Note: the PDK is modified. The flow below ran on IHP SG13G2 with a modified .lib file, in which the cells' delays, pin capacitances and power were randomly rescaled. The results are therefore not those of the original IHP SG13G2. The other PDK files (.lef, .gds, wire RC) are unchanged.

File: src/rtl/rk_core_pkg.sv
// rk_core_pkg: shared opcode/state types, instruction field layout and
// one-hot stage encodings for the RK core.
package rk_core_pkg;

  typedef enum logic [3:0] {
    OP_ADD  = 4'h0,
    OP_SUB  = 4'h1,
    OP_AND  = 4'h2,
    OP_OR   = 4'h3,
    OP_XOR  = 4'h4,
    OP_SLL  = 4'h5,
    OP_SRL  = 4'h6,
    OP_ADDI = 4'h7,
    OP_LI   = 4'h8,
    OP_BEQZ = 4'h9,
    OP_JAL  = 4'hA,
    OP_HALT = 4'hB,
    OP_RETI = 4'hC
  } opcode_e;

  typedef enum logic [2:0] {
    ST_BOOT,
    ST_FETCH,
    ST_DECODE,
    ST_EXEC,
    ST_WB,
    ST_HALT
  } state_e;

  localparam int IMM_LSB = 16;
  localparam int RS2_LSB = 12;
  localparam int RS1_LSB = 8;
  localparam int RD_LSB  = 4;
  localparam int OP_LSB  = 0;

  localparam logic [3:0] STAGE_NONE   = 4'b0000;
  localparam logic [3:0] STAGE_FETCH  = 4'b0001;
  localparam logic [3:0] STAGE_DECODE = 4'b0010;
  localparam logic [3:0] STAGE_EXEC   = 4'b0100;
  localparam logic [3:0] STAGE_WB     = 4'b1000;

endpackage

File: src/rtl/rk_regfile.sv
// rk_regfile: NREG x XLEN register file, two asynchronous read ports,
// one synchronous write port, r0 hardwired to zero.
module rk_regfile #(
  parameter int XLEN = 16,
  parameter int NREG = 16
) (
  input  logic                     clk,
  input  logic                     rst_n,
  input  logic [$clog2(NREG)-1:0]  rs1_addr,
  input  logic [$clog2(NREG)-1:0]  rs2_addr,
  output logic [XLEN-1:0]          rs1_data,
  output logic [XLEN-1:0]          rs2_data,
  input  logic                     we,
  input  logic [$clog2(NREG)-1:0]  waddr,
  input  logic [XLEN-1:0]          wdata
);

  logic [XLEN-1:0] regs [NREG];

  // NOTE: the array sits in flops (not RAM), so it can and must be cleared by reset.
  always_ff @(posedge clk or negedge rst_n) begin
    if (!rst_n) begin
      for (int i = 0; i < NREG; i++) regs[i] <= '0;
    end else if (we && waddr != '0) begin
      regs[waddr] <= wdata;
    end
  end

  assign rs1_data = (rs1_addr == '0) ? '0 : regs[rs1_addr];
  assign rs2_data = (rs2_addr == '0) ? '0 : regs[rs2_addr];

endmodule

File: src/rtl/rk_core.sv
// rk_core: multi-cycle RK processor (BOOT/FETCH/DECODE/EXEC/WB/HALT).
// Optional interrupt support is enabled by defining RK_CORE_INTR_EN.
module rk_core
  import rk_core_pkg::*;
#(
  parameter int              XLEN     = 16,
  parameter int              NREG     = 16,
  parameter logic [XLEN-1:0] RESET_PC = '0,
  parameter logic [XLEN-1:0] INTR_VEC = XLEN'('h8)
) (
  input  logic            clk,
  input  logic            rst_n,
  output logic [XLEN-1:0] imem_addr,
  output logic            imem_req,
  input  logic            imem_ack,
  input  logic [31:0]     imem_data,
  input  logic            intr,
  output logic            halted,
  output logic [3:0]      stage,
  output logic            wb_en,
  output logic [3:0]      wb_addr,
  output logic [XLEN-1:0] wb_data
);

  localparam int RW  = $clog2(NREG);
  localparam int SHW = $clog2(XLEN);

  state_e          state_q, state_d;
  logic            boot_q, halt_q, take_irq;
  logic [31:0]     ir_q;
  logic [XLEN-1:0] pc_q, a_q, b_q, npc_q;
  logic            wb_en_q;
  logic [3:0]      wb_addr_q;
  logic [XLEN-1:0] wb_data_q;
  logic [XLEN-1:0] rs1_data, rs2_data, imm, pc_inc, exec_res, exec_npc;
  logic            exec_wr;
  logic [3:0]      op;
  logic [RW-1:0]   rd;

  assign op     = ir_q[OP_LSB +: 4];
  assign rd     = ir_q[RD_LSB +: RW];
  assign imm    = XLEN'($signed(ir_q[IMM_LSB +: 16]));
  assign pc_inc = pc_q + XLEN'(1);

`ifdef RK_CORE_INTR_EN
  logic            ie_q, reti_q;
  logic [XLEN-1:0] epc_q;
  // RETI's own WB never takes an interrupt, so a held request waits one instruction.
  assign take_irq = intr && ie_q && ((state_q == ST_WB && !reti_q) || state_q == ST_HALT);
`else
  logic [XLEN:0] unused_cfg;
  assign take_irq   = 1'b0;
  assign unused_cfg = {intr, INTR_VEC};
`endif

  rk_regfile #(.XLEN(XLEN), .NREG(NREG)) u_regfile (
    .clk      (clk),
    .rst_n    (rst_n),
    .rs1_addr (ir_q[RS1_LSB +: RW]),
    .rs2_addr (ir_q[RS2_LSB +: RW]),
    .rs1_data (rs1_data),
    .rs2_data (rs2_data),
    .we       (wb_en_q),
    .waddr    (wb_addr_q[RW-1:0]),
    .wdata    (wb_data_q)
  );

  // NOTE: sequential state uses <= so every flop samples pre-edge values.
  always_ff @(posedge clk or negedge rst_n) begin
    if (!rst_n) state_q <= ST_BOOT;
    else        state_q <= state_d;
  end

  // NOTE: defaults first, so no path through this block leaves a signal unassigned (no latch).
  always_comb begin
    state_d = state_q;
    case (state_q)
      ST_BOOT:   if (boot_q) state_d = ST_FETCH;
      ST_FETCH:  if (imem_ack) state_d = ST_DECODE;
      ST_DECODE: state_d = ST_EXEC;
      ST_EXEC:   state_d = ST_WB;
      ST_WB:     state_d = (halt_q && !take_irq) ? ST_HALT : ST_FETCH;
      ST_HALT:   if (take_irq) state_d = ST_FETCH;
      default:   state_d = ST_BOOT;
    endcase
  end

  always_comb begin
    exec_res = '0;
    exec_npc = pc_inc;
    exec_wr  = 1'b1;
    case (op)
      OP_ADD:  exec_res = a_q + b_q;
      OP_SUB:  exec_res = a_q - b_q;
      OP_AND:  exec_res = a_q & b_q;
      OP_OR:   exec_res = a_q | b_q;
      OP_XOR:  exec_res = a_q ^ b_q;
      OP_SLL:  exec_res = a_q << b_q[SHW-1:0];
      OP_SRL:  exec_res = a_q >> b_q[SHW-1:0];
      OP_ADDI: exec_res = a_q + imm;
      OP_LI:   exec_res = imm;
      OP_BEQZ: begin
        exec_wr = 1'b0;
        if (a_q == '0) exec_npc = imm;
      end
      OP_JAL: begin
        exec_res = pc_inc;
        exec_npc = a_q + imm;
      end
      default: exec_wr = 1'b0;
    endcase
  end

  always_ff @(posedge clk or negedge rst_n) begin
    if (!rst_n) begin
      boot_q    <= 1'b0;
      halt_q    <= 1'b0;
      pc_q      <= RESET_PC;
      ir_q      <= '0;
      a_q       <= '0;
      b_q       <= '0;
      npc_q     <= '0;
      wb_en_q   <= 1'b0;
      wb_addr_q <= '0;
      wb_data_q <= '0;
`ifdef RK_CORE_INTR_EN
      ie_q      <= 1'b1;
      reti_q    <= 1'b0;
      epc_q     <= '0;
`endif
    end else begin
      wb_en_q <= 1'b0;
      case (state_q)
        ST_BOOT:   boot_q <= 1'b1;
        ST_FETCH:  if (imem_ack) ir_q <= imem_data;
        ST_DECODE: begin
          a_q <= rs1_data;
          b_q <= rs2_data;
        end
        ST_EXEC: begin
          npc_q   <= exec_npc;
          halt_q  <= (op == OP_HALT);
          wb_en_q <= exec_wr && (rd != '0);
          if (exec_wr && rd != '0) begin
            wb_addr_q <= 4'(rd);
            wb_data_q <= exec_res;
          end
`ifdef RK_CORE_INTR_EN
          reti_q <= (op == OP_RETI);
`endif
        end
        ST_WB: begin
`ifdef RK_CORE_INTR_EN
          if (reti_q) begin
            pc_q <= epc_q;
            ie_q <= 1'b1;
          end else if (take_irq) begin
            epc_q <= npc_q;
            pc_q  <= INTR_VEC;
            ie_q  <= 1'b0;
          end else begin
            pc_q <= npc_q;
          end
`else
          pc_q <= npc_q;
`endif
        end
`ifdef RK_CORE_INTR_EN
        ST_HALT: if (take_irq) begin
          epc_q <= pc_q;
          pc_q  <= INTR_VEC;
          ie_q  <= 1'b0;
        end
`endif
        default: ;
      endcase
    end
  end

  assign imem_req  = (state_q == ST_FETCH);
  assign imem_addr = imem_req ? pc_q : '0;
  assign halted    = (state_q == ST_HALT);
  assign wb_en     = wb_en_q;
  assign wb_addr   = wb_addr_q;
  assign wb_data   = wb_data_q;

  always_comb begin
    stage = STAGE_NONE;
    case (state_q)
      ST_FETCH:  stage = STAGE_FETCH;
      ST_DECODE: stage = STAGE_DECODE;
      ST_EXEC:   stage = STAGE_EXEC;
      ST_WB:     stage = STAGE_WB;
      default:   stage = STAGE_NONE;
    endcase
  end

endmodule

File: config.mk
export PLATFORM = ihp-sg13g2
export DESIGN_NAME = rk_core
export DESIGN_NICKNAME = d
export VERILOG_FILES = /design/src/rtl/rk_core_pkg.sv /design/src/rtl/rk_regfile.sv /design/src/rtl/rk_core.sv
export SDC_FILE = /design/constraint.sdc
export NUM_CORES = 1
export LEC_CHECK = 0
export ABC_CLOCK_PERIOD_IN_PS = 2230
export CAP_MARGIN = 20
export CORE_ASPECT_RATIO = 1.4
export CORE_MARGIN = 30
export CORE_UTILIZATION = 46
export DETAILED_ROUTE_END_ITERATION = 10
export DONT_BUFFER_PORTS = 1
export GPL_TIMING_DRIVEN = 0
export LIB_FILES = /design/modified/sg13g2_stdcell_typ_1p20V_25C.lib
export SLEW_MARGIN = 20
export SYNTH_ARGS = -nofsm -noshare
export SYNTH_HDL_FRONTEND = slang
export SYNTH_HIERARCHICAL = 1
export SYNTH_SLANG_ARGS = --single-unit
File: constraint.sdc
create_clock -name clk -period 2.23 [get_ports clk]
set_input_delay 0.223 -clock clk [delete_from_list [all_inputs] [get_ports clk]]
set_output_delay 0.223 -clock clk [all_outputs]
set_load 0.02 [all_outputs]
File: ihp-sg13g2_excerpts/config.mk
# Some lines of ihp-sg13g2/config.mk
# The design's config.mk overrides what is set with ?=.
export DONT_USE_CELLS += \
sg13g2_lgcp_1 \
sg13g2_sighold \
sg13g2_slgcp_1 \
sg13g2_dfrbp_2
export CORE_MARGIN ?= 17.5
export PLACE_DENSITY ?= 0.65
export MIN_ROUTING_LAYER    ?= Metal2
export MAX_ROUTING_LAYER    ?= Metal5
File: ihp-sg13g2_excerpts/tech.lef
# Some lines of ihp-sg13g2/lef/sg13g2_tech.lef
LAYER Metal1
  TYPE ROUTING ;
  DIRECTION HORIZONTAL ;
  PITCH 0.42 ;
  WIDTH 0.16 ;
END Metal1
LAYER Metal2
  TYPE ROUTING ;
  DIRECTION VERTICAL ;
  PITCH 0.48 ;
  WIDTH 0.20 ;
END Metal2
LAYER Metal3
  TYPE ROUTING ;
  DIRECTION HORIZONTAL ;
  PITCH 0.42 ;
  WIDTH 0.20 ;
END Metal3
LAYER Metal4
  TYPE ROUTING ;
  DIRECTION VERTICAL ;
  PITCH 0.48 ;
  WIDTH 0.20 ;
END Metal4
LAYER Metal5
  TYPE ROUTING ;
  DIRECTION HORIZONTAL ;
  PITCH 0.42 ;
  WIDTH 0.20 ;
END Metal5
# Some lines of ihp-sg13g2/lef/sg13g2_stdcell.lef
SITE CoreSite
  CLASS CORE ;
  SIZE 0.48 BY 3.78 ;
END CoreSite
File: ihp-sg13g2_excerpts/setRC.tcl
# Some lines of ihp-sg13g2/setRC.tcl
# Resistance in kohm and capacitance in pF, per um of wire. Final timing uses extracted values instead.
set_layer_rc -layer Metal2 -resistance 2.53519E-03 -capacitance 1.69121E-04
set_layer_rc -layer Metal3 -resistance 1.54329E-03 -capacitance 1.82832E-04
set_layer_rc -layer Metal4 -resistance 6.31424E-04 -capacitance 1.66454E-04
set_layer_rc -layer Metal5 -resistance 6.84051E-04 -capacitance 8.57431E-05
set_wire_rc -signal -resistance 2.07259E-03 -capacitance 1.73072E-04
set_wire_rc -clock -resistance 2.48603E-03 -capacitance 1.44812E-04
File: ihp-sg13g2_excerpts/modified/cells.lib
/* Modified .lib (not the original IHP SG13G2 values) */
/* Excerpt of the modified library that the flow read. Cells: for some kinds of gate, the type with
   the most instances after synthesis. Some cells of the worst setup path after synthesis are
   included. Some of that path's arcs have their delay table, with only the index points near the
   path's slews and loads. Where several tables fit an arc's edges, the slowest sets its delay;
   tables that set no delay on this path are left out. Further tables are examples, with their first
   few index points only. Everything else is left out. */
/* /design/modified/sg13g2_stdcell_typ_1p20V_25C.lib (modified) */
library (sg13g2_stdcell_typ_1p20V_25C) {
  delay_model : table_lookup;
  capacitive_load_unit (1,pf);
  leakage_power_unit : "1pW";
  time_unit : "1ns";
  voltage_unit : "1V";
  nom_voltage : 1.2;
  power_lut_template (POWER_7x7ds1) {
    variable_1 : input_transition_time;
    variable_2 : total_output_net_capacitance;
  }
  lu_table_template (TIMING_DELAY_7x7ds1) {
    variable_1 : input_net_transition;
    variable_2 : total_output_net_capacitance;
  }
  power_lut_template (passive_POWER_7x1ds1) {
    variable_1 : input_transition_time;
  }
  cell (sg13g2_a221oi_1) {
    area : 14.5152;
    cell_leakage_power : 112.078;
    pin (Y) {
      direction : "output";
      function : "!((A1*A2)+(B1*B2)+C1)";
      max_capacitance : 0.3;
      timing () {
        related_pin : "B2";
        timing_sense : negative_unate;
        timing_type : combinational;
        when : "(A1 * !A2 * B1 * !C1)";
        cell_rise (TIMING_DELAY_7x7ds1) {
          index_1 ("0.0186, 0.0966");
          index_2 ("0.001, 0.0234");
          values ( \
            "0.080502, 0.230175", \
            "0.1022, 0.253192" \
          );
        }
      }
    }
    pin (A1) {
      direction : "input";
      capacitance : 0.0026699;
      rise_capacitance : 0.00264712;
      fall_capacitance : 0.00269266;
    }
    pin (A2) {
      direction : "input";
      capacitance : 0.00270222;
      rise_capacitance : 0.00274568;
      fall_capacitance : 0.00265877;
    }
    pin (B1) {
      direction : "input";
      capacitance : 0.00263208;
      rise_capacitance : 0.00262459;
      fall_capacitance : 0.00263956;
    }
    pin (B2) {
      direction : "input";
      capacitance : 0.00271853;
      rise_capacitance : 0.00277672;
      fall_capacitance : 0.00266035;
    }
    pin (C1) {
      direction : "input";
      capacitance : 0.00257031;
      rise_capacitance : 0.00264003;
      fall_capacitance : 0.00250059;
    }
  }
  cell (sg13g2_and2_1) {
    area : 9.072;
    cell_leakage_power : 81.1899;
    pin (X) {
      direction : "output";
      function : "(A*B)";
      max_capacitance : 0.3;
    }
    pin (A) {
      direction : "input";
      capacitance : 0.00251713;
      rise_capacitance : 0.00251893;
      fall_capacitance : 0.00251533;
    }
    pin (B) {
      direction : "input";
      capacitance : 0.00251076;
      rise_capacitance : 0.0025636;
      fall_capacitance : 0.00245791;
    }
  }
  cell (sg13g2_and3_1) {
    area : 12.7008;
    pin (X) {
      direction : "output";
      function : "(A*B*C)";
      max_capacitance : 0.3;
      timing () {
        related_pin : "A";
        timing_sense : positive_unate;
        timing_type : combinational;
        cell_fall (TIMING_DELAY_7x7ds1) {
          index_1 ("0.0186, 0.0966");
          index_2 ("0.001, 0.0234");
          values ( \
            "0.054298, 0.105624", \
            "0.0855417, 0.138192" \
          );
        }
      }
    }
    pin (A) {
      direction : "input";
      capacitance : 0.00251036;
      rise_capacitance : 0.00250331;
      fall_capacitance : 0.0025174;
    }
    pin (B) {
      direction : "input";
      capacitance : 0.00248927;
      rise_capacitance : 0.00253096;
      fall_capacitance : 0.00244757;
    }
    pin (C) {
      direction : "input";
      capacitance : 0.00249726;
      rise_capacitance : 0.00255084;
      fall_capacitance : 0.00244367;
    }
  }
  cell (sg13g2_buf_1) {
    area : 7.2576;
    cell_leakage_power : 52.9522;
    pin (X) {
      direction : "output";
      function : "A";
      max_capacitance : 0.3;
    }
    pin (A) {
      direction : "input";
      capacitance : 0.00212759;
      rise_capacitance : 0.00215517;
      fall_capacitance : 0.00210001;
    }
  }
  cell (sg13g2_buf_16) {
    area : 45.36;
    pin (X) {
      direction : "output";
      function : "A";
      max_capacitance : 4.8;
      timing () {
        related_pin : "A";
        timing_sense : positive_unate;
        timing_type : combinational;
        cell_rise (TIMING_DELAY_7x7ds1) {
          index_1 ("0.0186, 0.0966");
          index_2 ("0.001, 0.3744");
          values ( \
            "0.0509323, 0.118247", \
            "0.0851851, 0.153586" \
          );
        }
      }
    }
    pin (A) {
      direction : "input";
      capacitance : 0.0160269;
      rise_capacitance : 0.0162957;
      fall_capacitance : 0.0157582;
    }
  }
  cell (sg13g2_dfrbpq_1) {
    area : 48.9888;
    cell_leakage_power : 296.099;
    pin (Q) {
      direction : "output";
      function : "IQ";
      max_capacitance : 0.3;
      timing () {
        related_pin : "CLK";
        timing_sense : non_unate;
        timing_type : rising_edge;
        cell_rise (TIMING_DELAY_7x7ds1) {
          index_1 ("0.0186, 0.0966, 0.174");
          index_2 ("0.001, 0.0234");
          values ( \
            "0.137555, 0.194969", \
            "0.170617, 0.228538", \
            "0.193206, 0.25102" \
          );
        }
      }
    }
    pin (CLK) {
      direction : "input";
      capacitance : 0.00252041;
      rise_capacitance : 0.00270211;
      fall_capacitance : 0.00230842;
      internal_power () {
        rise_power (passive_POWER_7x1ds1) {
          index_1 ("0.0186, 0.0966");
          values ( \
            "0.0129248, 0.0124728" \
          );
        }
      }
    }
    pin (D) {
      direction : "input";
      capacitance : 0.00129185;
      rise_capacitance : 0.00128267;
      fall_capacitance : 0.00130105;
    }
    pin (RESET_B) {
      direction : "input";
      capacitance : 0.00462886;
      rise_capacitance : 0.0046379;
      fall_capacitance : 0.00462133;
    }
    ff (IQ,IQN) {
      clear : "RESET_B'";
      clocked_on : "CLK";
      next_state : "D";
    }
  }
  cell (sg13g2_inv_1) {
    area : 5.4432;
    cell_leakage_power : 37.8019;
    pin (Y) {
      direction : "output";
      function : "!(A)";
      max_capacitance : 0.3;
      timing () {
        related_pin : "A";
        timing_sense : negative_unate;
        timing_type : combinational;
        cell_rise (TIMING_DELAY_7x7ds1) {
          index_1 ("0.0186, 0.0966, 0.174");
          index_2 ("0.001, 0.0234");
          values ( \
            "0.0178913, 0.0738603", \
            "0.0346551, 0.11082", \
            "0.0430296, 0.140096" \
          );
        }
      }
    }
    pin (A) {
      direction : "input";
      capacitance : 0.00260938;
      rise_capacitance : 0.00265647;
      fall_capacitance : 0.0025623;
    }
  }
  cell (sg13g2_mux2_1) {
    area : 18.144;
    cell_leakage_power : 142.877;
    pin (X) {
      direction : "output";
      function : "(!S*A0)+(S*A1)";
      max_capacitance : 0.3;
      timing () {
        related_pin : "A0";
        timing_sense : positive_unate;
        timing_type : combinational;
        cell_rise (TIMING_DELAY_7x7ds1) {
          index_1 ("0.0186, 0.0966");
          index_2 ("0.001, 0.0234, 0.039");
          values ( \
            "0.0754296, 0.142855, 0.185236", \
            "0.109336, 0.177079, 0.219553" \
          );
        }
      }
      internal_power () {
        related_pin : "S";
        rise_power (POWER_7x7ds1) {
          index_1 ("0.0186, 0.0966, 0.174");
          index_2 ("0.001, 0.0234");
          values ( \
            "0.0155213, 0.0161721", \
            "0.0153651, 0.0159829", \
            "0.0153117, 0.0158085" \
          );
        }
      }
    }
    pin (A0) {
      direction : "input";
      capacitance : 0.00211322;
      rise_capacitance : 0.00214549;
      fall_capacitance : 0.00208094;
    }
    pin (A1) {
      direction : "input";
      capacitance : 0.0021923;
      rise_capacitance : 0.00222444;
      fall_capacitance : 0.00216016;
    }
    pin (S) {
      direction : "input";
      capacitance : 0.00383824;
      rise_capacitance : 0.00387341;
      fall_capacitance : 0.00380306;
    }
  }
  cell (sg13g2_nand2_1) {
    area : 7.2576;
    cell_leakage_power : 30.0609;
    pin (Y) {
      direction : "output";
      function : "!(A*B)";
      max_capacitance : 0.3;
      timing () {
        related_pin : "A";
        timing_sense : negative_unate;
        timing_type : combinational;
        cell_rise (TIMING_DELAY_7x7ds1) {
          index_1 ("0.0186, 0.0966");
          index_2 ("0.001, 0.0234, 0.039");
          values ( \
            "0.0154482, 0.059065, 0.0884653", \
            "0.0297198, 0.0880688, 0.118518" \
          );
        }
      }
    }
    pin (A) {
      direction : "input";
      capacitance : 0.00279935;
      rise_capacitance : 0.00283981;
      fall_capacitance : 0.00275889;
    }
    pin (B) {
      direction : "input";
      capacitance : 0.00288878;
      rise_capacitance : 0.00300315;
      fall_capacitance : 0.00277439;
    }
  }
  cell (sg13g2_nor2_1) {
    area : 7.2576;
    cell_leakage_power : 64.6803;
    pin (Y) {
      direction : "output";
      function : "!(A+B)";
      max_capacitance : 0.3;
    }
    pin (A) {
      direction : "input";
      capacitance : 0.0022197;
      rise_capacitance : 0.00219889;
      fall_capacitance : 0.0022405;
    }
    pin (B) {
      direction : "input";
      capacitance : 0.00213091;
      rise_capacitance : 0.00218472;
      fall_capacitance : 0.0020771;
    }
  }
  cell (sg13g2_nor3_2) {
    area : 16.3296;
    pin (Y) {
      direction : "output";
      function : "!(A+B+C)";
      max_capacitance : 0.6;
      timing () {
        related_pin : "B";
        timing_sense : negative_unate;
        timing_type : combinational;
        cell_rise (TIMING_DELAY_7x7ds1) {
          index_1 ("0.0186, 0.0966");
          index_2 ("0.001, 0.0468");
          values ( \
            "0.0666384, 0.277477", \
            "0.0919209, 0.307443" \
          );
        }
      }
    }
    pin (A) {
      direction : "input";
      capacitance : 0.00420457;
      rise_capacitance : 0.00415655;
      fall_capacitance : 0.00425259;
    }
    pin (B) {
      direction : "input";
      capacitance : 0.00419881;
      rise_capacitance : 0.00419761;
      fall_capacitance : 0.00420001;
    }
    pin (C) {
      direction : "input";
      capacitance : 0.00406745;
      rise_capacitance : 0.0041925;
      fall_capacitance : 0.00394239;
    }
  }
  cell (sg13g2_o21ai_1) {
    area : 9.072;
    cell_leakage_power : 81.0496;
    pin (Y) {
      direction : "output";
      function : "!((A1+A2)*B1)";
      max_capacitance : 0.3;
      timing () {
        related_pin : "A2";
        timing_sense : negative_unate;
        timing_type : combinational;
        cell_fall (TIMING_DELAY_7x7ds1) {
          index_1 ("0.0186, 0.0966, 0.174");
          index_2 ("0.001, 0.0234");
          values ( \
            "0.0467937, 0.159071", \
            "0.0744531, 0.200802", \
            "0.0895728, 0.235206" \
          );
        }
      }
      internal_power () {
        related_pin : "B1";
        rise_power (POWER_7x7ds1) {
          index_1 ("0.0186, 0.0966");
          index_2 ("0.001, 0.0234, 0.039");
          values ( \
            "0.00153626, 0.00200214, 0.00199522", \
            "0.00139714, 0.00178803, 0.00182338" \
          );
        }
      }
    }
    pin (A1) {
      direction : "input";
      capacitance : 0.00300068;
      rise_capacitance : 0.00308312;
      fall_capacitance : 0.00291824;
    }
    pin (A2) {
      direction : "input";
      capacitance : 0.00297313;
      rise_capacitance : 0.00313951;
      fall_capacitance : 0.00280676;
    }
    pin (B1) {
      direction : "input";
      capacitance : 0.00285657;
      rise_capacitance : 0.00293666;
      fall_capacitance : 0.00277648;
    }
  }
  cell (sg13g2_or2_1) {
    area : 9.072;
    cell_leakage_power : 62.0433;
    pin (X) {
      direction : "output";
      function : "(A+B)";
      max_capacitance : 0.3;
      timing () {
        related_pin : "A";
        timing_sense : positive_unate;
        timing_type : combinational;
        cell_rise (TIMING_DELAY_7x7ds1) {
          index_1 ("0.0186, 0.0966, 0.174");
          index_2 ("0.001, 0.0234");
          values ( \
            "0.040584, 0.0880855", \
            "0.0673419, 0.11522", \
            "0.0845978, 0.133102" \
          );
        }
      }
    }
    pin (A) {
      direction : "input";
      capacitance : 0.0017775;
      rise_capacitance : 0.0017707;
      fall_capacitance : 0.0017843;
    }
    pin (B) {
      direction : "input";
      capacitance : 0.00165393;
      rise_capacitance : 0.00169125;
      fall_capacitance : 0.00161659;
    }
  }
  cell (sg13g2_xnor2_1) {
    area : 14.5152;
    cell_leakage_power : 77.9068;
    pin (Y) {
      direction : "output";
      function : "!(A^B)";
      max_capacitance : 0.3;
      timing () {
        related_pin : "A";
        timing_sense : non_unate;
        timing_type : combinational;
        cell_rise (TIMING_DELAY_7x7ds1) {
          index_1 ("0.0186, 0.0966");
          index_2 ("0.001, 0.0234");
          values ( \
            "0.0549401, 0.188279", \
            "0.0827572, 0.220769" \
          );
        }
      }
    }
    pin (A) {
      direction : "input";
      capacitance : 0.00455365;
      rise_capacitance : 0.00458053;
      fall_capacitance : 0.00452677;
    }
    pin (B) {
      direction : "input";
      capacitance : 0.00412153;
      rise_capacitance : 0.00413878;
      fall_capacitance : 0.00410428;
    }
  }
}
The following results are with the modified .lib, not the original.
# After elaboration in Yosys (flattened, before gate mapping)

Index checks and enable logic that the tools add are counted.
Widths: inputs -> output; s select.

Flip-flop bits (word level): 378
Input port bits: 36
Output and inout port bits: 43
Word-level logic and storage cells: 98

Add/sub/neg operators: 4
Order comparisons: 4
Equal/unequal tests: 18
Shifts and indexed selects: 2
Muxes and demuxes: 22
Bitwise operators: 7
Reductions and logical operators: 14

Operators by type and width:

| kind                  | count |
|---|---|
| $bwmux 256            | 1 |
| $pmux 16 s10          | 1 |
| $mux 16               | 9 |
| $bmux 16 s4           | 2 |
| $demux 16 s4          | 1 |
| $add 16x16->16        | 2 |
| $pmux 16 s2           | 1 |
| $pmux 3 s6            | 1 |
| $add 16x1->16 const B | 1 |
| $and 16x16->16        | 1 |
| $eq 4x3->1 const B    | 4 |
| $eq 4x4->1 const B    | 4 |
| $logic_not 16->1      | 1 |
| $or 16x16->16         | 1 |
| $pmux 4 s4            | 1 |
| $shl 16x4->16         | 1 |
| $shr 16x4->16         | 1 |
| $sub 16x16->16        | 1 |
| $xor 16x16->16        | 1 |
| $ge 5x5->1 const B    | 3 |
| $not 4->5             | 3 |
| $logic_not 4->1       | 3 |
| $reduce_or 10->1      | 1 |
| $mux 3                | 3 |
| other kinds (15)      | 23 |

# Logic depth before layout (Yosys ltp)

Depth after elaboration: 6
Depth in mapped cells: 18
Depth with buffers taken out: 13

# Hierarchy

The synthesis kept the hierarchy.

Modules (own cells, without submodules):

| module     | times used | cells an instance | area an instance (sq um) | sequential area each (sq um) |
|---|---|---|---|---|
| rk_regfile | 1          | 965               | 24586.6                  | 11757.3 |
| rk_core    | 1          | 1228              | 17685.7                  | 5976.6 |

# Worst setup path before layout

No wires, ideal clock.

Kind: reg2reg
Start point: register ir_q[1]
End point: register wb_data_q[14] (netlist: wb_data[14])
Setup time: 0.108 ns
Data arrival time: 1.699 ns
Data required time: 2.122 ns
Setup slack: 0.423 ns
Cell stages (with the launch flop): 19
Path buffers: 5
Period minus slack after synthesis: 1.807 ns
Cell sequence: dfrbpq_1 buf_8 or2_1 buf_8 buf_16 nor4_1 nor4_2 and4_1 a221oi_1 buf_4 a221oi_1 buf_4 a21oi_2 nor4_2 and4_1 o21ai_1 and3_1 nor3_2 a22oi_1

Cells in the longest elaborated chain, start to end: 5
Elaborated cells on any way between the ends: 15
Classes of those cells: 9 x eq/ne; 2 x mux; 4 x reduce/logical

RTL lines:

| item                                     | RTL line       | source |
|---|---|---|
| start, declared                          | rk_core.sv:30  | `logic [31:0] ir_q;` |
| start signal, assigned                   | rk_core.sv:135 | `ST_FETCH: if (imem_ack) ir_q <= imem_data;` |
| $eq 4x4->1, or another cell as far along | rk_core.sv:92  | `case (op)` |
| $reduce_or 10->1 (no source line)        | n/a            |  |
| $mux 1                                   | rk_core.sv:92  |  |
| $logic_and 1x1->1                        | rk_core.sv:144 | `if (exec_wr && rd != '0) begin` |
| $reduce_and 2->1 (no source line)        | n/a            |  |
| end signal, assigned                     | rk_core.sv:146 | `wb_data_q <= exec_res;` |
| end, declared                            | rk_core.sv:34  | `logic [XLEN-1:0] wb_data_q;` |

Parallel ways exist; a longest one is shown, timed or not.
A chain may end at the register's enable or synchronous reset.

# Worst setup path in the final report

Start point: register b_q[1]
End point: register wb_data_q[14] (netlist: wb_data[14])

Cells in the longest elaborated chain, start to end: 2
Elaborated cells on any way between the ends: 5
Classes of those cells: 2 x add/sub; 2 x shift; 1 x mux

RTL lines:

| item                                         | RTL line       | source |
|---|---|---|
| start, declared                              | rk_core.sv:31  | `logic [XLEN-1:0] pc_q, a_q, b_q, npc_q;` |
| start signal, assigned                       | rk_core.sv:138 | `b_q <= rs2_data;` |
| $sub 16x16->16, or another cell as far along | rk_core.sv:94  | `OP_SUB: exec_res = a_q - b_q;` |
| $pmux 16 s10 *                               | rk_core.sv:92  |  |

Mark *: on every way between the ends. The rest lies on a longest branch, timed or not.

# Use of the excerpt's cells after synthesis

Instances and area:

| cell type                     | count | area of all instances (sq um) |
|---|---|---|
| mux2_1                        | 403   | 7312.0 |
| dfrbpq_1                      | 362   | 17733.9 |
| o21ai_1                       | 159   | 1442.4 |
| buf_1                         | 158   | 1146.7 |
| nor2_1                        | 108   | 783.8 |
| nand2_1                       | 93    | 675.0 |
| a221oi_1                      | 89    | 1291.9 |
| xnor2_1                       | 66    | 958.0 |
| inv_1                         | 54    | 293.9 |
| and2_1                        | 42    | 381.0 |
| or2_1                         | 11    | 99.8 |
| buf_16                        | 8     | 362.9 |
| nor3_2                        | 4     | 65.3 |
| and3_1                        | 4     | 50.8 |
| types not in the excerpt (25) | 632   | 9674.8 |
| all cells                     | 2193  | 42272.3 |

# Worst setup path after synthesis, arc by arc

No wires, ideal clock.

Kind: reg2reg
Clock arrival at the launching flip-flop: 0.0000 ns

Arcs:

| cell type | pins   | edge in and out | slew at the input (ns) | output load (pF) | cell delay (ns) | output arrival (ns) |
|---|---|---|---|---|---|---|
| dfrbpq_1  | CLK->Q | rise->rise      | 0.0000                 | 0.0082           | 0.1480          | 0.1480 |
| buf_8     | A->X   | rise->rise      | 0.0394                 | 0.0184           | 0.0662          | 0.2143 |
| or2_1     | A->X   | rise->rise      | 0.0216                 | 0.0082           | 0.0568          | 0.2711 |
| buf_8     | A->X   | rise->rise      | 0.0316                 | 0.0185           | 0.0628          | 0.3339 |
| buf_16    | A->X   | rise->rise      | 0.0213                 | 0.0276           | 0.0569          | 0.3908 |
| nor4_1    | B->Y   | rise->fall      | 0.0191                 | 0.0041           | 0.0390          | 0.4298 |
| nor4_2    | C->Y   | fall->rise      | 0.0346                 | 0.0053           | 0.1261          | 0.5559 |
| and4_1    | C->X   | rise->rise      | 0.1116                 | 0.0028           | 0.1572          | 0.7132 |
| a221oi_1  | A2->Y  | rise->fall      | 0.0347                 | 0.0033           | 0.0544          | 0.7676 |
| buf_4     | A->X   | fall->fall      | 0.0518                 | 0.0153           | 0.0804          | 0.8480 |
| a221oi_1  | B2->Y  | fall->rise      | 0.0253                 | 0.0036           | 0.1000          | 0.9479 |
| buf_4     | A->X   | rise->rise      | 0.0864                 | 0.0232           | 0.1142          | 1.0621 |
| a21oi_2   | A2->Y  | rise->fall      | 0.0388                 | 0.0042           | 0.0412          | 1.1033 |
| nor4_2    | B->Y   | fall->rise      | 0.0269                 | 0.0083           | 0.1575          | 1.2608 |
| and4_1    | B->X   | rise->rise      | 0.1364                 | 0.0053           | 0.1669          | 1.4277 |
| o21ai_1   | A2->Y  | rise->fall      | 0.0442                 | 0.0053           | 0.0781          | 1.5058 |
| and3_1    | A->X   | fall->fall      | 0.0614                 | 0.0042           | 0.0789          | 1.5846 |
| nor3_2    | B->Y   | fall->rise      | 0.0236                 | 0.0028           | 0.0764          | 1.6611 |
| a22oi_1   | B2->Y  | rise->fall      | 0.0632                 | 0.0013           | 0.0378          | 1.6989 |

Data arrival time: 1.6989 ns
Data required time: 2.1220 ns
Setup slack: 0.4231 ns

The following results are with the modified .lib, not the original.
==> impl_metrics.csv <==
group,metric,value,unit
placed_design,port_buffers,0,
logic_synthesis,yosysWarnings,4,
final_layout,nNetsFinal,2481,
detailed_routing,antenna_left,0,
worst_setup_path,crit_path_end_kind,"flip-flop",
cts,htree_levels,3,
placed_design,dpl.hpwl,92.6,mm
logic_synthesis,ys_ff_latch,362,
logic_synthesis,synth_cell_type_count,39,
sta,setup_viol,0,
cts,cts.path.max_buffers,3,
detailed_routing,routed_wl,117,mm
worst_setup_path,start_kind,"flip-flop",
hold_path,min_path_type,"in -> reg",
power,powerDensity,843,mW/mm²
sta,fin_skew,11.4,ps
detailed_routing,first_pass_iters,5,
logic_synthesis,synth_top_area_share,0.420,
logic_synthesis,synth_nets,2229,
logic_synthesis,synth_top_area_cell,"dfrbpq_1",
sta,drv_fanout,0,
placed_design,dp_slack,-326,ps
die,die_area,0.132,mm²
cts,cts_tree,"done",
logic_synthesis,synth_cells,2193,
sta,hold_violations,0,
sta,drv_slew,0,
cts,numCtsBuffers,55,
die,die_h,419,µm
global_routing,grt_pass1_vias,19000,
die,die_w,316,µm
run_status,status,"finished clean",
sta,slew_headroom,0.533,
detailed_routing,drt-initial-drc-count,1884,
global_routing,antenna_found_initial,1,
die,nWellTaps,0,
run,maxCapViolCount,0,
die,pin_count,79,
logic_synthesis,yosysSeqAreaShare,0.420,
worst_setup_path,worstPathArrival,2320,ps
sta,fin_ws,50.3,ps
detailed_routing,dr_total_vias,19800,
sta,fmax,0.459,GHz
final_layout,area_growth,10.2,%
final_layout,drive_gt1_frac,0.0944,
sta,worst_pin_slew,1170,ps
worst_setup_path,cp_max_fo,8,
final_layout,fillCellCount,4850,
sta,rsz0062_at_grt,"true",
cts,cts_sinks,362,
worst_setup_path,required,2370,ps
logic_synthesis,syn_area_per_cell,19.3,µm²
logic_synthesis,synth-main-ff-cell,"dfrbpq_1",
global_routing,grt_max_degree,363,
logic_synthesis,synth_most_common_cell,"mux2_1",
die,start_util,0.465,
cts,clockRootBuffer,"buf_16",
worst_setup_path,critical_path_class,"reg -> reg",
worst_setup_path,ff2ff_setup_slack,50,ps
sta,period_share,0.977,
power,power,39.3,mW
die,core-area,0.0909,mm²
logic_synthesis,synth_common_cells,"mux2_1 (403), dfrbpq_1 (362), o21ai_1 (159)",
power,peakVddDrop,18.6,mV
cts,path_clk_slew,20,ps
global_routing,grt_pass1_wl,163,mm
power,p_leak,2310,nW
logic_synthesis,synthesis.area,0.0423,mm²
placed_design,routabilityCongestion,0.573,
sta,fin_crit,2180,ps
die,num_rows,94,
detailed_routing,wl_per_cell,47.7,µm
global_routing,grt-ovfl-total,0,
cts,clock_latency,250,ps
logic_synthesis,synthTopCellsByArea,"dfrbpq_1 (42%), mux2_1 (17%), mux4_1 (7.8%)",
detailed_routing,vias_per_cell,8.10,
global_routing,track_usage,0.112,
detailed_routing,route.detailed.drc,0,
[path summary, 6_finish.rpt]
path                                from             endpoint  cells after the start
max                               b_q[1]          wb_data[14]                     17
min                        imem_data[30]             ir_q[30]                      2
max reg2reg                       b_q[1]          wb_data[14]                     17
min reg2reg                     npc_q[4]             npc_q[4]                      2
max in group asynchronous          rst_n           state_q[2]                      0
min in group asynchronous          rst_n  u_regfile/regs[156]                      0
[placed cells by master (no fill, tap or decap), drive strengths merged]
| cell | instances |
|---|---|
| nor4 | 23 |
| nand3 | 36 |
| xor2 | 19 |
| dfrbpq | 362 |
| dlygate4sd3 | 3 |
| nor3 | 55 |
| o21ai | 159 |
| or3 | 1 |
| nand2 | 94 |
| and4 | 5 |
| or2 | 11 |
| and3 | 4 |
| mux2 | 419 |
| a21o | 23 |
| a22oi | 38 |
| nand3b | 7 |
| and2 | 42 |
| or4 | 4 |
| nand2b | 62 |
| a21oi | 90 |
| buf | 513 |
| xnor2 | 66 |
| antennanp | 1 |
| nor2b | 47 |
| nand4 | 22 |
| mux4 | 86 |
| a221oi | 89 |
| nor2 | 112 |
| inv | 54 |
[through the flow]
stage / setup TNS, ps / hold WS, ps / utilization / cells / cell area, µm²
after floorplan: 0 / 221 / - / 2193 / 42300
after global placement: 0 / 231 / 0.465 / 2193 / 42300
after global routing: -65.7 / 1.43 / 0.513 / 2446 / 46600
after detailed placement: -1470 / 234 / 0.478 / 2359 / 43500
after CTS: -23.9 / 10.1 / 0.508 / 2424 / 46200
final: 0 / 61.8 / 0.513 / 2447 / 46600
[cells by family (layout without fill, tap and decap cells)]
kind of cell | count (synthesis) | count (layout) | synth area share
compound gates | 399 | 399 | 0.101
xor+xnor | 85 | 85 | 0.0292
buf+inv | 317 | 570 | 0.0818
flops | 362 | 362 | 0.420
mux | 505 | 505 | 0.258
other cells | 0 | 1 | 0
simple gates | 525 | 525 | 0.111
[critical path, cell delays in order (launching register included)]
cell	delay (ps)
dfrbpq_1	150
buf_4	90
buf_4	90
buf_2	120
nor2_2	70
a22oi_1	150
xnor2_1	200
nor2_2	100
nor2_2	40
o21ai_1	130
buf_4	130
a21oi_2	40
nor4_2	160
and4_2	220
o21ai_1	140
and3_1	110
nor3_2	80
a22oi_1	40
[state kept, by name (all words and copies together) (netlist names)]
register	count
u_regfile/regs	240
pc_q	16
wb_addr	4
halt_q	1
wb_data	16
state_q	3
boot_q	1
wb_en	1
ir_q	32
npc_q	16
a_q	16
b_q	16
[report_power, final]
part | total [mW] | internal (mW) | switching (mW)
Clock | 5.80 | 3.90 | 1.90
Sequential | 15.0 | 13.9 | 1.14
Combinational | 18.4 | 10.3 | 8.13
Total | 39.3 | 28.1 | 11.2
[routing by layer]
layer   track usage  vias to the layer above  wire (µm)
Metal1            -                     8832          -
Metal2        0.283                     9495      56000
Metal3        0.143                     1431      42100
Metal4       0.0412                       60      18500
Metal5            0                        -        186
[area by class of cell]
| type | count | area [µm²] | share of cell area |
|---|---|---|---|
| diodes | 1 | 5.44 | 0.000117 |
| flip-flops and latches | 362 | 17700 | 0.381 |
| repair buffers | 196 | 1630 | 0.0351 |
| clock buffers | 58 | 2630 | 0.0565 |
| inverters | 54 | 296 | 0.00635 |
| multi-input cells | 1514 | 21100 | 0.453 |
| plain buffers | 262 | 3170 | 0.0679 |
[timing repair]
action                                  in CTS  in global routing
setup buffers                                7                 20
cloned                                       0                  0
endpoints found under the setup margin       8                 11
hold buffers                                 0                  3
resized for setup                           10                 37
pin swaps                                   10                 32
hold endpoints to repair                     0                  3
(Power assumes the default switching activity.)
